File: config.mk
export PLATFORM = asap7
export DESIGN_NAME = uart_receive
export DESIGN_NICKNAME = d
export VERILOG_FILES = /design/src/rtl/uart_pkg.sv /design/src/rtl/uart_rx_sync.sv /design/src/rtl/uart_receive.sv
export SDC_FILE = /design/constraint.sdc
export NUM_CORES = 1
export LEC_CHECK = 0
export BUFFER_PORTS_ARGS = -buffer_cell BUFx2_ASAP7_75t_R
export CAP_MARGIN = 20
export CORE_AREA = 1 1 16.4 16.6
export CORNER = WC
export CTS_CLUSTER_SIZE = 30
export DETAILED_ROUTE_END_ITERATION = 12
export DIE_AREA = 0 0 17.4 17.6
export PLACE_DENSITY = 0.93
export SLEW_MARGIN = 40
export SYNTH_ARGS = -nofsm -noshare
export SYNTH_HDL_FRONTEND = slang
export SYNTH_SLANG_ARGS = --single-unit
export TNS_END_PERCENT = 20
File: constraint.sdc
# times in ps, capacitances in fF
create_clock -name clk -period 2230 [get_ports clk]
set_input_delay 334.5 -clock clk [delete_from_list [all_inputs] [get_ports clk]]
set_output_delay 334.5 -clock clk [all_outputs]
set_load 5 [all_outputs]
File: src/rtl/uart_pkg.sv
// Shared definitions for the 12-byte command link, used by both the receive and transmit sides.
package uart_pkg;
   localparam int CMD_BYTES = 12;
   localparam int DATA_BITS = 8;

   typedef enum logic [1:0] {
      IDLE  = 2'd0,
      START = 2'd1,
      DATA  = 2'd2,
      STOP  = 2'd3
   } uart_rx_state_t;

   typedef logic [CMD_BYTES-1:0][7:0] cmd_buf_t;
endpackage

File: src/rtl/uart_rx_sync.sv
// Two-flop synchroniser for an asynchronous serial line with falling-edge detect.
// All flops reset to 1 so an idle-high line never produces a spurious edge.
module uart_rx_sync (
   input  logic clk,
   input  logic rst,
   input  logic d,
   output logic q,
   output logic fall
);
   logic r_meta;
   logic r_q;
   logic r_prev;

   // synchronise the line and keep one cycle of history for the edge detector
   always_ff @(posedge clk or posedge rst) begin
      if (rst) begin
         r_meta <= 1'b1;
         r_q    <= 1'b1;
         r_prev <= 1'b1;
      end else begin
         r_meta <= d;
         r_q    <= r_meta;
         r_prev <= r_q;
      end
   end

   assign q    = r_q;
   assign fall = r_prev & ~r_q;
endmodule

File: src/rtl/uart_receive.sv
// 8N1 receiver that reassembles 12-byte commands; only complete, well-framed packets reach cmd_buf.
// Framing errors and over-long inter-byte gaps drop the partial packet and raise a one-clock flag.
module uart_receive
   import uart_pkg::*;
#(
   parameter int CLKS_PER_BIT = 16,
   parameter int GAP_TIMEOUT  = 16
) (
   input  logic     clk,
   input  logic     rst,
   input  logic     data_in,
   output cmd_buf_t cmd_buf,
   output logic     cmd_valid,
   output logic     frame_err,
   output logic     timeout_err,
   output logic     busy
);
   localparam int CNT_W = $clog2(CLKS_PER_BIT);
   localparam int GAP_W = $clog2(GAP_TIMEOUT * CLKS_PER_BIT + 1);
   localparam logic [CNT_W-1:0] HALF_LAST = CNT_W'(CLKS_PER_BIT / 2 - 1);
   localparam logic [CNT_W-1:0] BIT_LAST  = CNT_W'(CLKS_PER_BIT - 1);
   localparam logic [GAP_W-1:0] GAP_LAST  = GAP_W'(GAP_TIMEOUT * CLKS_PER_BIT - 1);
   localparam logic [3:0]       LAST_BYTE = 4'(CMD_BYTES - 1);

   logic w_rx;
   logic w_fall;

   uart_rx_state_t   r_state;
   logic [CNT_W-1:0] r_clk_cnt;
   logic [2:0]       r_bit_cnt;
   logic [3:0]       r_byte_idx;
   logic [GAP_W-1:0] r_gap_cnt;
   logic [7:0]       r_shift;
   cmd_buf_t         r_asm;
   cmd_buf_t         r_cmd_buf;
   logic             r_cmd_valid;
   logic             r_frame_err;
   logic             r_timeout_err;
   logic             r_busy;

   uart_rx_sync u_sync (
      .clk  (clk),
      .rst  (rst),
      .d    (data_in),
      .q    (w_rx),
      .fall (w_fall)
   );

   // frame FSM, bit/byte/gap counters, assembly buffer and registered outputs
   always_ff @(posedge clk or posedge rst) begin
      if (rst) begin
         r_state       <= IDLE;
         r_clk_cnt     <= '0;
         r_bit_cnt     <= 3'd0;
         r_byte_idx    <= 4'd0;
         r_gap_cnt     <= '0;
         r_shift       <= 8'd0;
         r_asm         <= '0;
         r_cmd_buf     <= '0;
         r_cmd_valid   <= 1'b0;
         r_frame_err   <= 1'b0;
         r_timeout_err <= 1'b0;
         r_busy        <= 1'b0;
      end else begin
         r_cmd_valid   <= 1'b0;
         r_frame_err   <= 1'b0;
         r_timeout_err <= 1'b0;
         case (r_state)
            IDLE: begin
               // a start edge beats a timeout landing on the same clock
               if (w_fall) begin
                  r_state   <= START;
                  r_bit_cnt <= 3'd0;
                  r_clk_cnt <= '0;
                  r_busy    <= 1'b1;
               end else if (r_byte_idx != 4'd0) begin
                  if (r_gap_cnt == GAP_LAST) begin
                     r_timeout_err <= 1'b1;
                     r_byte_idx    <= 4'd0;
                     r_gap_cnt     <= '0;
                     r_busy        <= 1'b0;
                  end else begin
                     r_gap_cnt <= r_gap_cnt + GAP_W'(1);
                  end
               end else begin
                  r_gap_cnt <= r_gap_cnt;
               end
            end
            START: begin
               if (r_clk_cnt == HALF_LAST) begin
                  r_clk_cnt <= '0;
                  if (!w_rx) begin
                     r_state <= DATA;
                  end else begin
                     r_state <= IDLE;
                     r_busy  <= (r_byte_idx != 4'd0);
                  end
               end else begin
                  r_clk_cnt <= r_clk_cnt + CNT_W'(1);
               end
            end
            DATA: begin
               if (r_clk_cnt == BIT_LAST) begin
                  r_clk_cnt          <= '0;
                  r_shift[r_bit_cnt] <= w_rx;
                  r_bit_cnt          <= r_bit_cnt + 3'd1;
                  if (r_bit_cnt == 3'd7) begin
                     r_state <= STOP;
                  end
               end else begin
                  r_clk_cnt <= r_clk_cnt + CNT_W'(1);
               end
            end
            STOP: begin
               if (r_clk_cnt == BIT_LAST) begin
                  r_clk_cnt <= '0;
                  r_state   <= IDLE;
                  r_gap_cnt <= '0;
                  if (w_rx) begin
                     r_asm[r_byte_idx] <= r_shift;
                     if (r_byte_idx == LAST_BYTE) begin
                        r_cmd_buf             <= r_asm;
                        r_cmd_buf[CMD_BYTES-1] <= r_shift;
                        r_cmd_valid           <= 1'b1;
                        r_byte_idx            <= 4'd0;
                        r_busy                <= 1'b0;
                     end else begin
                        r_byte_idx <= r_byte_idx + 4'd1;
                     end
                  end else begin
                     r_frame_err <= 1'b1;
                     r_byte_idx  <= 4'd0;
                     r_busy      <= 1'b0;
                  end
               end else begin
                  r_clk_cnt <= r_clk_cnt + CNT_W'(1);
               end
            end
            default: begin
               r_state <= IDLE;
               r_busy  <= 1'b0;
            end
         endcase
      end
   end

   assign cmd_buf     = r_cmd_buf;
   assign cmd_valid   = r_cmd_valid;
   assign frame_err   = r_frame_err;
   assign timeout_err = r_timeout_err;
   assign busy        = r_busy;
endmodule
==> results of run 1 <==
[cells in the mapped netlist]
cell type      n
DFFASRHQNx1  221
AOI21x1      189
AND2x2       158
INVx1        120
BUFx2         50
AND2x4        40
NOR2x1        20
OA21x2        15
NAND2x1       14
OAI21x1       14
OR2x2         14
OR3x1         14
OR4x1         10
AO21x1         9
AND3x1         5
AND4x1         5
BUFx12f        5
BUFx3          5
OAI22x1        5
OR5x1          4
AO221x1        3
AND5x1         2
AO222x2        2
AO32x1         2
NOR3x1         2
AO22x1         1
AOI22x1        1
BUFx6f         1
OA211x2        1
OR5x2          1
TIEHIx1        1
XNOR2x2        1
XOR2x2         1
[worst max-delay path by stage]
stage / start / cells after the start / endpoint / slack, ps
final: cmd_buf[88] / 2 / cmd_buf[88] / 1575
after global routing: cmd_buf[7] / 2 / cmd_buf[7] / 1562
after CTS: r_clk_cnt[0] / 7 / cmd_buf[41] / 1562
after detailed placement: rst / 4 / r_asm[77] / 1510
after global placement: rst / 4 / r_asm[77] / 1486
after floorplan: rst / 1 / u_sync.q / 550
[flip-flops by register name, summed over array words and instances, names as in the netlist]
name / cells
r_bit_cnt: 3
frame_err: 1
u_sync.r_meta: 1
u_sync.q: 1
timeout_err: 1
r_clk_cnt: 4
busy: 1
cmd_valid: 1
r_asm: 88
cmd_buf: 96
r_state: 2
r_gap_cnt: 9
r_byte_idx: 4
u_sync.r_prev: 1
r_shift: 8
[cells in the final DEF (no fill, tap or decap), types with 14 or more instances in the layout]
cell type	count
DFFASRHQNx1	221
TIEHIx1	221
AOI21x1	189
AND2x2	158
INVx1	119
BUFx2	118
AND2x4	40
BUFx8	31
NOR2x1	20
OA21x2	15
NAND2x1	14
OR3x1	14
OR2x2	14
OAI21x1	14
[final cells by class]
cell class              instances  area [um^2]
repair buffers                126        12.17
well taps                     114        3.324
multi-input cells             533        56.66
fillers                       891        57.85
clock buffers                  45        7.115
tie cells                     221        9.667
inverters                     120        5.307
flip-flops and latches        221        83.78
clock inverters                 2       0.1458
[critical path: stages (launching register included)]
cell	delay [ps]
DFFASRHQNx1	102
INVx1	29
BUFx2	47
[report_power, final]
part,leakage [nW],switching (mW),internal (mW),total [mW]
logic,1540,0.0190,0.0134,0.0340
registers,406,0.00679,0.0599,0.0671
clock network,135,0.0317,0.0475,0.0794
total,2080,0.0575,0.121,0.180
[metrics by stage]
stage / hold WS, ps / instances
3_3_place_gp: 67.81 / 1325
5_1_grt: 73.68 / 1382
4_1_cts: 71.11 / 1372
6_report: 70.61 / 1382
3_5_place_dp: 71.00 / 1325
2_1_floorplan: 67.23 / 1156
[per-layer routing]
| metal | track usage | part of all wire |
|---|---|---|
| M6 | 0 | 0 |
| M4 | 0.02058 | 0.12 |
| M5 | 0.02449 | 0.030 |
| M7 | 0 | 0 |
| M2 | 0.2551 | 0.30 |
| M3 | 0.2423 | 0.55 |
[cells by family after synthesis]
logic type                count (synthesis)
and+or+nand+nor                         289
AOI/OAI and AO/OA                       242
DFF                                     221
buffers and inverters                   181
xor gates and xnor gates                  2
other                                     1
==> results.ini, run 1 <==
[run_status]
status = complete, no violations

[cts]
worstSkewPairLatency_ps = 141
cts-root-buf = BUFx4
htreeDepth = 1
cts_resized = 0
cts_buffer_depth = 3
ctsHoldBuffers = 0
cts_setup_buffers = 0
numClockSinks = 221
cts_tree = done
cts_buffers = 26
clk_pin_slew_ps = 24

[sta]
fin_crit_sh = 0.2937
relSlewSlack = 0.4261
setup-tns-final_ps = 0
skew_ps = 9.891
rsz0062_at_grt = false
setup_viol = 0
tightest_slew_ps = 183.6
final.setup.worst_slack_ps = 1575
final_max_slew_viol_count = 0
hold_viol = 0
fmax_ghz = 1.527
layout_min_cycle_time_ps = 654.9

[cells_and_area]
area_delta_synth_final_pct = 17.78
fin_area_um2 = 178.2
diodes = 0
final_layout_size_suffix_gt1_frac = 0.3210
nNetsFinal = 1252
utilization = 0.7549

[logic_synthesis]
avgSynthCellArea_um2 = 0.1616
syn-instance-count = 936
synthXorXnorAreaFrac = 0.002120
ys_seq_area_frac = 0.5538
synth_area_leader_cell = DFFASRHQNx1
ys_seq_elements = 221
synth_area_um2 = 151.3
synth_compound_area_frac = 0.1860
synthTopCellsByArea = DFFASRHQNx1, AOI21x1, AND2x2
synth_cell_types = 33
ys_warn_count = 1
netlist.area_leader.share = 0.5538
yosys.area_share.adder = 0
synth_comb_area_leader = simple AND/OR/NAND/NOR gates
synth-simple-area-share = 0.1864

[drt]
ant_nets = 0
viasPerCell = 6.996
wl_per_cell_um = 2.103
drt_iter0_markers = 254
drc = 0
dr_wl_m3_um = 1595
dr_total_vias = 9668
detail_route.wirelength_um = 2907
wl_m2_um = 875
dr_wl_m4_um = 347
firstDrtPassIters = 4

[worst_setup_path]
critPathMaxFanout = 2
r2r_cells = 8
path_class = flip-flop to output pin
startpoint_type = flip-flop
reg2reg_to = cmd_buf[41]
critPathCaptureType = output pin
required_ps = 1896
rr_startpoint = r_clk_cnt[0]
r2r_slack_ps = 1590
cp.arrival_ps = 320

[hold_path]
min_to = u_sync.q
whs_path_depth = 1
hp-class = flip-flop to flip-flop
worstHoldStart = u_sync.r_meta

[place]
globalplace.congestion = 0.5685
dp_slack_ps = 1510
portBuffers = 102
dpl_cell_area_um2 = 167.5
place_hpwl_um = 1915

[floorplanning]
pin_count = 103
row_count = 57
die-area_um2 = 306.2
start_util = 0.6409
core_um2 = 236.0
die_h_um = 17.60
die_w_um = 17.40

[global_route]
grt_overflow_total = 0
grt_pass1_vias = 8756
grt_pass1_wl_um = 4479
track_usage = 0.1109
grt_max_degree = 97

[power]
ir_drop_mv = 0.5070
totalPowerFinal_mw = 0.1805
p_leak_nw = 2083
powerDensity_nw_per_um2 = 1013

[flow_run]
drv_cap = 0

No activity file was read; power rests on OpenSTA's default activity.
==> run 2, diff against run 1 <==
--- a/config.mk
+++ b/config.mk
@@ -5,14 +5,15 @@
 export SDC_FILE = /design/constraint.sdc
 export NUM_CORES = 1
 export LEC_CHECK = 0
+export ABC_AREA = 1
 export BUFFER_PORTS_ARGS = -buffer_cell BUFx2_ASAP7_75t_R
 export CAP_MARGIN = 20
-export CORE_AREA = 1 1 16.4 16.6
+export CORE_AREA = 1 1 17.6 17.8
 export CORNER = WC
 export CTS_CLUSTER_SIZE = 30
 export DETAILED_ROUTE_END_ITERATION = 12
-export DIE_AREA = 0 0 17.4 17.6
-export PLACE_DENSITY = 0.93
+export DIE_AREA = 0 0 18.6 18.8
+export PLACE_DENSITY = 0.87
 export SLEW_MARGIN = 40
 export SYNTH_ARGS = -nofsm -noshare
 export SYNTH_HDL_FRONTEND = slang
==> constraint.sdc (replaced) <==
# times in ps, capacitances in fF
create_clock -name clk -period 650 [get_ports clk]
set_input_delay 97.5 -clock clk [delete_from_list [all_inputs] [get_ports clk]]
set_output_delay 97.5 -clock clk [all_outputs]
set_load 5 [all_outputs]
==> results.ini, run 2 <==
[sta]
final_max_slew_viol_count = 0  ; unchanged
tightest_slew_ps = 174.4  ; was 183.6 ps
setup_viol = 0  ; unchanged
rsz0062_at_grt = false  ; unchanged
skew_ps = 13.98  ; was 9.891 ps
final.setup.worst_slack_ps = 103.1  ; was 1575 ps
relSlewSlack = 0.4549  ; was 0.4261
layout_min_cycle_time_ps = 546.9
fin_crit_sh = 0.8414
fmax_ghz = 1.828
hold_viol = 0  ; unchanged
setup-tns-final_ps = 0  ; unchanged

[cts]
cts_buffer_depth = 3  ; unchanged
clk_pin_slew_ps = 24  ; about the same
cts-root-buf = BUFx4  ; unchanged
htreeDepth = 1  ; unchanged
ctsHoldBuffers = 3  ; was 0
cts_resized = 0  ; unchanged
numClockSinks = 221  ; unchanged
cts_buffers = 26  ; unchanged
worstSkewPairLatency_ps = 143  ; was 141 ps
cts_tree = done  ; unchanged
cts_setup_buffers = 0  ; unchanged

[worst_setup_path]
crit_start = r_state[1]  ; was cmd_buf[88]
required_ps = 754  ; was 1896 ps
critPathCaptureType = flip-flop  ; was output pin
path_class = flip-flop to flip-flop  ; was flip-flop to output pin
crit_slowest_cell = DFFASRHQNx1  ; unchanged
startpoint_type = flip-flop  ; unchanged
critPathMaxStageDelay_ps = 128  ; was 102 ps
cpMostUsedCell = AND2x2
rr_startpoint = r_state[1]  ; was r_clk_cnt[0]
cp.arrival_ps = 651  ; was 320 ps
critPathMaxFanout = 16  ; was 2
path_cells = NAND2x2 > INVx2 > AND2x2 > AOI21x1 > NOR2x2 > AND2x2 > NOR2x1  ; was INVx1 > BUFx2

[drt]
wl_m2_um = 928  ; was 875 um
firstDrtPassIters = 4  ; unchanged
detail_route.wirelength_um = 2777  ; was 2907 um
drc = 0  ; unchanged
drt_iter0_markers = 289  ; was 254
wl_per_cell_um = 1.856  ; was 2.103 um
ant_nets = 0  ; unchanged
dr_wl_m3_um = 1476  ; was 1595 um
dr_total_vias = 9914  ; was 9668
viasPerCell = 6.627  ; was 6.996
dr_wl_m4_um = 292  ; was 347 um

[power]
p_leak_nw = 1961  ; was 2083 nW
power.internal_mw = 0.3809  ; was 0.1209 mW
comb_power_share = 0.216  ; was 0.188
netSwitchingFraction = 0.3556  ; was 0.3185
pwr-share-clk = 0.447  ; was 0.440
netSwitchingPower_mw = 0.2113  ; was 0.05748 mW
ir_drop_mv = 2.060  ; was 0.5070 mV
powerDensity_nw_per_um2 = 3164  ; was 1013 nW/um^2
p_seq_frac = 0.337  ; was 0.372

[logic_synthesis]
synth_ff_type = DFFASRHQNx1  ; unchanged
synth_area_um2 = 162.3  ; was 151.3 um^2
synth_area_leader_cell = DFFASRHQNx1  ; unchanged
avgSynthCellArea_um2 = 0.1574  ; was 0.1616 um^2
synthTopCellsByArea = DFFASRHQNx1, OAI21x1, NAND2x1  ; was DFFASRHQNx1, AOI21x1, AND2x2
async_reset_ff_frac = 1.000  ; unchanged
ys_seq_area_frac = 0.5162  ; was 0.5538
ys_warn_count = 1  ; unchanged
netlist.area_leader.share = 0.5162  ; was 0.5538
synth_most_common_cell = DFFASRHQNx1  ; unchanged
ys_seq_elements = 221  ; unchanged
synth_cell_types = 31  ; was 33
syn-instance-count = 1031  ; was 936
ys_top_cells_by_count = DFFASRHQNx1, NAND2x1, INVx1  ; was DFFASRHQNx1, AOI21x1, AND2x2

[cells_and_area]
mostFrequentLayoutCells = DFFASRHQNx1, TIEHIx1, NAND2x1  ; was DFFASRHQNx1, TIEHIx1, AOI21x1
num-fill-cells = 1198  ; was 891
area_delta_synth_final_pct = 15.72  ; was 17.78%
diodes = 0  ; unchanged
final_layout_size_suffix_gt1_frac = 0.1972  ; was 0.3210
largest_register_ffs = 96  ; unchanged
nNetsFinal = 1359  ; was 1252
utilization = 0.6901  ; was 0.7549

[place]
globalplace.congestion = 0.5463  ; was 0.5685
portBuffers = 102  ; unchanged
place_hpwl_um = 1877  ; was 1915 um
dp_slack_ps = 118.3  ; was 1510 ps

[global_route]
track_usage = 0.09741  ; was 0.1109
grt_pass1_wl_um = 4518  ; was 4479 um
grt_max_degree = 78  ; was 97
grt_pass1_vias = 8982  ; was 8756
grt_overflow_total = 0  ; unchanged

[floorplanning]
die_w_um = 18.60  ; was 17.40 um
start_util = 0.5964  ; was 0.6409
pin_count = 103  ; unchanged
core_um2 = 272.2  ; was 236.0 um^2
die-area_um2 = 349.7  ; was 306.2 um^2
row_count = 61  ; was 57
die_h_um = 18.80  ; was 17.60 um

[flow_run]
drv_cap = 0  ; unchanged

[run_status]
status = complete, no violations  ; unchanged

[hold_path]
hp-class = input port to asynchronous set/reset pin  ; was flip-flop to flip-flop

run 2: cell count changes in the layout (fill, tap and decap cells not counted), moves of 39 or more:
cell	delta
NAND3x1	+67
AND2x2	-139
NAND2x1	+161
OAI21x1	+118
AO21x1	+71
AOI21x1	-163
AND2x4	-39
run 2: logic make-up after synthesis:
family                 synth area share
flip-flops                       0.5162
buffers and inverters           0.08318
other                         0.0002695
AO/OA/AOI/OAI                    0.1719
XOR/XNOR                      0.0009881
AND/OR/NAND/NOR                  0.2275
run 2: stage by stage:
stage / power, mW / std cells / area (um^2) / hold slack [ps]
finish: 0.5942 / 1496 / 187.8 / 29.18
global route: 0.6142 / 1496 / 187.8 / 23.72
CTS: 0.5925 / 1488 / 185.9 / 3.704
detailed placement: 0.3295 / 1439 / 178.6 / 68.51
global placement: 0.3270 / 1434 / 178.0 / 68.18
floorplan: 0.3215 / 1251 / 172.0 / 67.23
run 2: worst max-delay path: cells and delay by family (launching register included):
kind            cells  cell delay (ps)
compound gates      1               71
buf+inv             1               28
flops               1              128
simple gates        5              276
run 2: final timing paths:
check                           endpoint  slack, ps  cells after the start
setup reg to reg            r_gap_cnt[5]        103                      7
hold reg to reg                 u_sync.q         68                      1
max in group asynchronous    cmd_buf[33]        391                      7
setup / recovery            r_gap_cnt[5]        103                      7
min in group clk           u_sync.r_meta         33                      4
hold / removal               cmd_buf[21]         29                      4
run 2: final cells by class:
cell class	count	area (um^2)	share of cell area
clock buffer	46	7.071	0.03765
inverter	142	6.503	0.03462
multi-input combinational	604	64.98	0.3460
sequential	221	83.78	0.4460
tap	122	3.558	0.01894
tie	221	9.667	0.05147
timing repair buffer	140	12.26	0.06528
run 2: power groups by stage:
stage                     Combinational (mW)  Sequential [mW]  Clock (mW)
after global placement                 0.123            0.204           0
after global routing                   0.136            0.201       0.277
final                                  0.129            0.200       0.265
after CTS                              0.126            0.200       0.267
after detailed placement               0.125            0.205           0
after floorplan                        0.118            0.203           0
run 2: metal layers:
| layer | part of all wire | GRT usage | vias up |
|---|---|---|---|
| M4 | 0.11 | 0.01782 | 102 |
| M3 | 0.53 | 0.2077 | 594 |
| M5 | 0.028 | 0.02062 | 0 |
| M7 | 0 | 0 | - |
| M6 | 0 | 0 | 0 |
| M2 | 0.33 | 0.2326 | 5539 |
| M1 | - | - | 3679 |
==> run 3, diff against run 2 <==
--- a/config.mk
+++ b/config.mk
@@ -5,14 +5,14 @@
 export SDC_FILE = /design/constraint.sdc
 export NUM_CORES = 1
 export LEC_CHECK = 0
-export ABC_AREA = 1
+export ABC_AREA = 0
 export BUFFER_PORTS_ARGS = -buffer_cell BUFx2_ASAP7_75t_R
 export CAP_MARGIN = 20
-export CORE_AREA = 1 1 17.6 17.8
+export CORE_AREA = 1 1 17 17.2
 export CORNER = WC
 export CTS_CLUSTER_SIZE = 30
 export DETAILED_ROUTE_END_ITERATION = 12
-export DIE_AREA = 0 0 18.6 18.8
+export DIE_AREA = 0 0 18 18.2
 export PLACE_DENSITY = 0.87
 export SLEW_MARGIN = 40
 export SYNTH_ARGS = -nofsm -noshare
==> constraint.sdc (replaced) <==
# times in ps, capacitances in fF
create_clock -name clk -period 525 [get_ports clk]
set_input_delay 78.75 -clock clk [delete_from_list [all_inputs] [get_ports clk]]
set_output_delay 78.75 -clock clk [all_outputs]
set_load 5 [all_outputs]
==> results.ini, run 3 (synthesized netlist as in run 1, its figures left out) <==
[cells_and_area]
area_delta_synth_final_pct = 17.21  ; was 15.72%
diodes = 0  ; unchanged
utilization = 0.6987  ; was 0.6901
fin_area_um2 = 177.3  ; was 187.8 um^2
largest_register_ffs = 96  ; unchanged
nNetsFinal = 1278  ; was 1359
mostFrequentLayoutCells = DFFASRHQNx1, TIEHIx1, AOI21x1  ; was DFFASRHQNx1, TIEHIx1, NAND2x1
final_layout_size_suffix_gt1_frac = 0.3341  ; was 0.1972
num-fill-cells = 1221  ; was 1198

[power]
ir_drop_mv = 2.380  ; was 2.060 mV
totalPowerFinal_mw = 0.7397  ; was 0.5942 mW
powerDensity_nw_per_um2 = 4172  ; was 3164 nW/um^2
p_leak_nw = 2032  ; was 1961 nW

[drt]
wl_per_cell_um = 1.910  ; was 1.856 um
viasPerCell = 6.685  ; was 6.627
dr_wl_m4_um = 312  ; was 292 um
drt_iter0_markers = 197  ; was 289
wl_m2_um = 893  ; was 928 um
dr_total_vias = 9433  ; was 9914
ant_nets = 0  ; unchanged
firstDrtPassIters = 4  ; unchanged
detail_route.wirelength_um = 2695  ; was 2777 um
dr_wl_m3_um = 1414  ; was 1476 um
drc = 0  ; unchanged

[cts]
cts_buffers = 26  ; unchanged
htreeDepth = 1  ; unchanged
clk_pin_slew_ps = 23  ; was 24 ps
cts-root-buf = BUFx4  ; unchanged
cts_tree = done  ; unchanged
numClockSinks = 221  ; unchanged
worstSkewPairLatency_ps = 141  ; was 143 ps
cts_buffer_depth = 3  ; unchanged

[place]
dp_slack_ps = 32.87  ; was 118.3 ps
dpl_cell_area_um2 = 169.8  ; was 178.6 um^2
globalplace.congestion = 0.5542  ; was 0.5463
place_hpwl_um = 1958  ; was 1877 um
portBuffers = 102  ; unchanged

[sta]
final_max_slew_viol_count = 0  ; unchanged
rsz0062_at_grt = false  ; unchanged
hold_viol = 0  ; unchanged
fmax_ghz = 1.985  ; was 1.828 GHz
setup_viol = 0  ; unchanged
final.setup.worst_slack_ps = 21.34  ; was 103.1 ps
layout_min_cycle_time_ps = 503.7  ; was 546.9 ps
fin_crit_sh = 0.9594  ; was 0.8414
skew_ps = 10.62  ; was 13.98 ps
relSlewSlack = 0.3786  ; was 0.4549
tightest_slew_ps = 198.9  ; was 174.4 ps
whs_ps = 6.871  ; was 29.18 ps

[flow_run]
drv_cap = 0  ; unchanged

[worst_setup_path]
critPathMaxFanout = 32  ; was 16
r2r_slack_ps = 21  ; was 103 ps
critPathCaptureType = flip-flop  ; unchanged
path_class = flip-flop to flip-flop  ; unchanged
cp.arrival_ps = 629  ; was 651 ps
required_ps = 650  ; was 754 ps
startpoint_type = flip-flop  ; unchanged

[floorplanning]
core_um2 = 253.8  ; was 272.2 um^2
die_w_um = 18  ; was 18.60 um
start_util = 0.5961  ; was 0.5964
die-area_um2 = 327.6  ; was 349.7 um^2
pin_count = 103  ; unchanged
die_h_um = 18.20  ; was 18.80 um
row_count = 59  ; was 61

[global_route]
grt_pass1_wl_um = 4334  ; was 4518 um
track_usage = 0.09985  ; was 0.09741
grt_max_degree = 75  ; was 78
grt_overflow_total = 0  ; unchanged
grt_pass1_vias = 8613  ; was 8982

[run_status]
status = complete, no violations  ; unchanged

[hold_path]
hp-class = input port to asynchronous set/reset pin  ; unchanged

[run 3: final timing paths]
| check | startpoint | to | cells after the start |
|---|---|---|---|
| setup reg to reg | r_clk_cnt[1] | cmd_buf[11] | 7 |
| hold / removal | rst | cmd_buf[75] | 4 |
| min in group clk | data_in | u_sync.r_meta | 4 |
| max in group asynchronous | rst | r_asm[15] | 5 |
| setup / recovery | r_clk_cnt[1] | cmd_buf[11] | 7 |
| hold reg to reg | u_sync.r_meta | u_sync.q | 1 |
[run 3: area by class of cell]
class                           count  area (um^2)  share of cell area
Clock buffer                       45        6.459             0.03643
Clock inverter                      1       0.1166           0.0006578
Inverter                          120        5.395             0.03043
Multi-Input combinational cell    533        56.66              0.3195
Sequential cell                   221        83.78              0.4725
Tap cell                          118        3.441             0.01941
Tie cell                          221        9.667             0.05452
Timing Repair Buffer              152        11.80             0.06652
[run 3: power by group]
part / total, mW / switching (mW) / leakage [nW] / internal, mW
Clock: 0.309 / 0.131 / 118 / 0.178
Combinational: 0.160 / 0.0956 / 1510 / 0.0632
Sequential: 0.271 / 0.0156 / 406 / 0.255
Total: 0.740 / 0.242 / 2030 / 0.496
[run 3: repair_timing]
action                                  CTS  global route
gates resized for setup                   0             2
hold buffers                              5             0
setup buffers                             0             1
endpoints found under the hold margin    70             0
endpoints found under the setup margin    0            16
[run 3: per-stage QoR]
stage / std cells / TNS [ps]
after floorplan: 1156 / -43.57
after detailed placement: 1356 / 0
after global routing: 1411 / 0
after global placement: 1347 / 0
final: 1411 / 0
after CTS: 1407 / 0
[run 3: routing by layer]
metal  part of all wire  global-route usage
M2                 0.33              0.2366
M3                 0.52              0.2144
M4                 0.12             0.01841
M5                0.027             0.01963
M6                    0                   0
M7                    0                   0
[run 3: worst max-delay path: stages (launching register included)]
cell and delay (ps):
DFFASRHQNx1 93, OR4x1 71, OR2x2 42, BUFx2 57, NOR3x1 35, AND3x1 64
BUFx5 80, AOI21x1 29
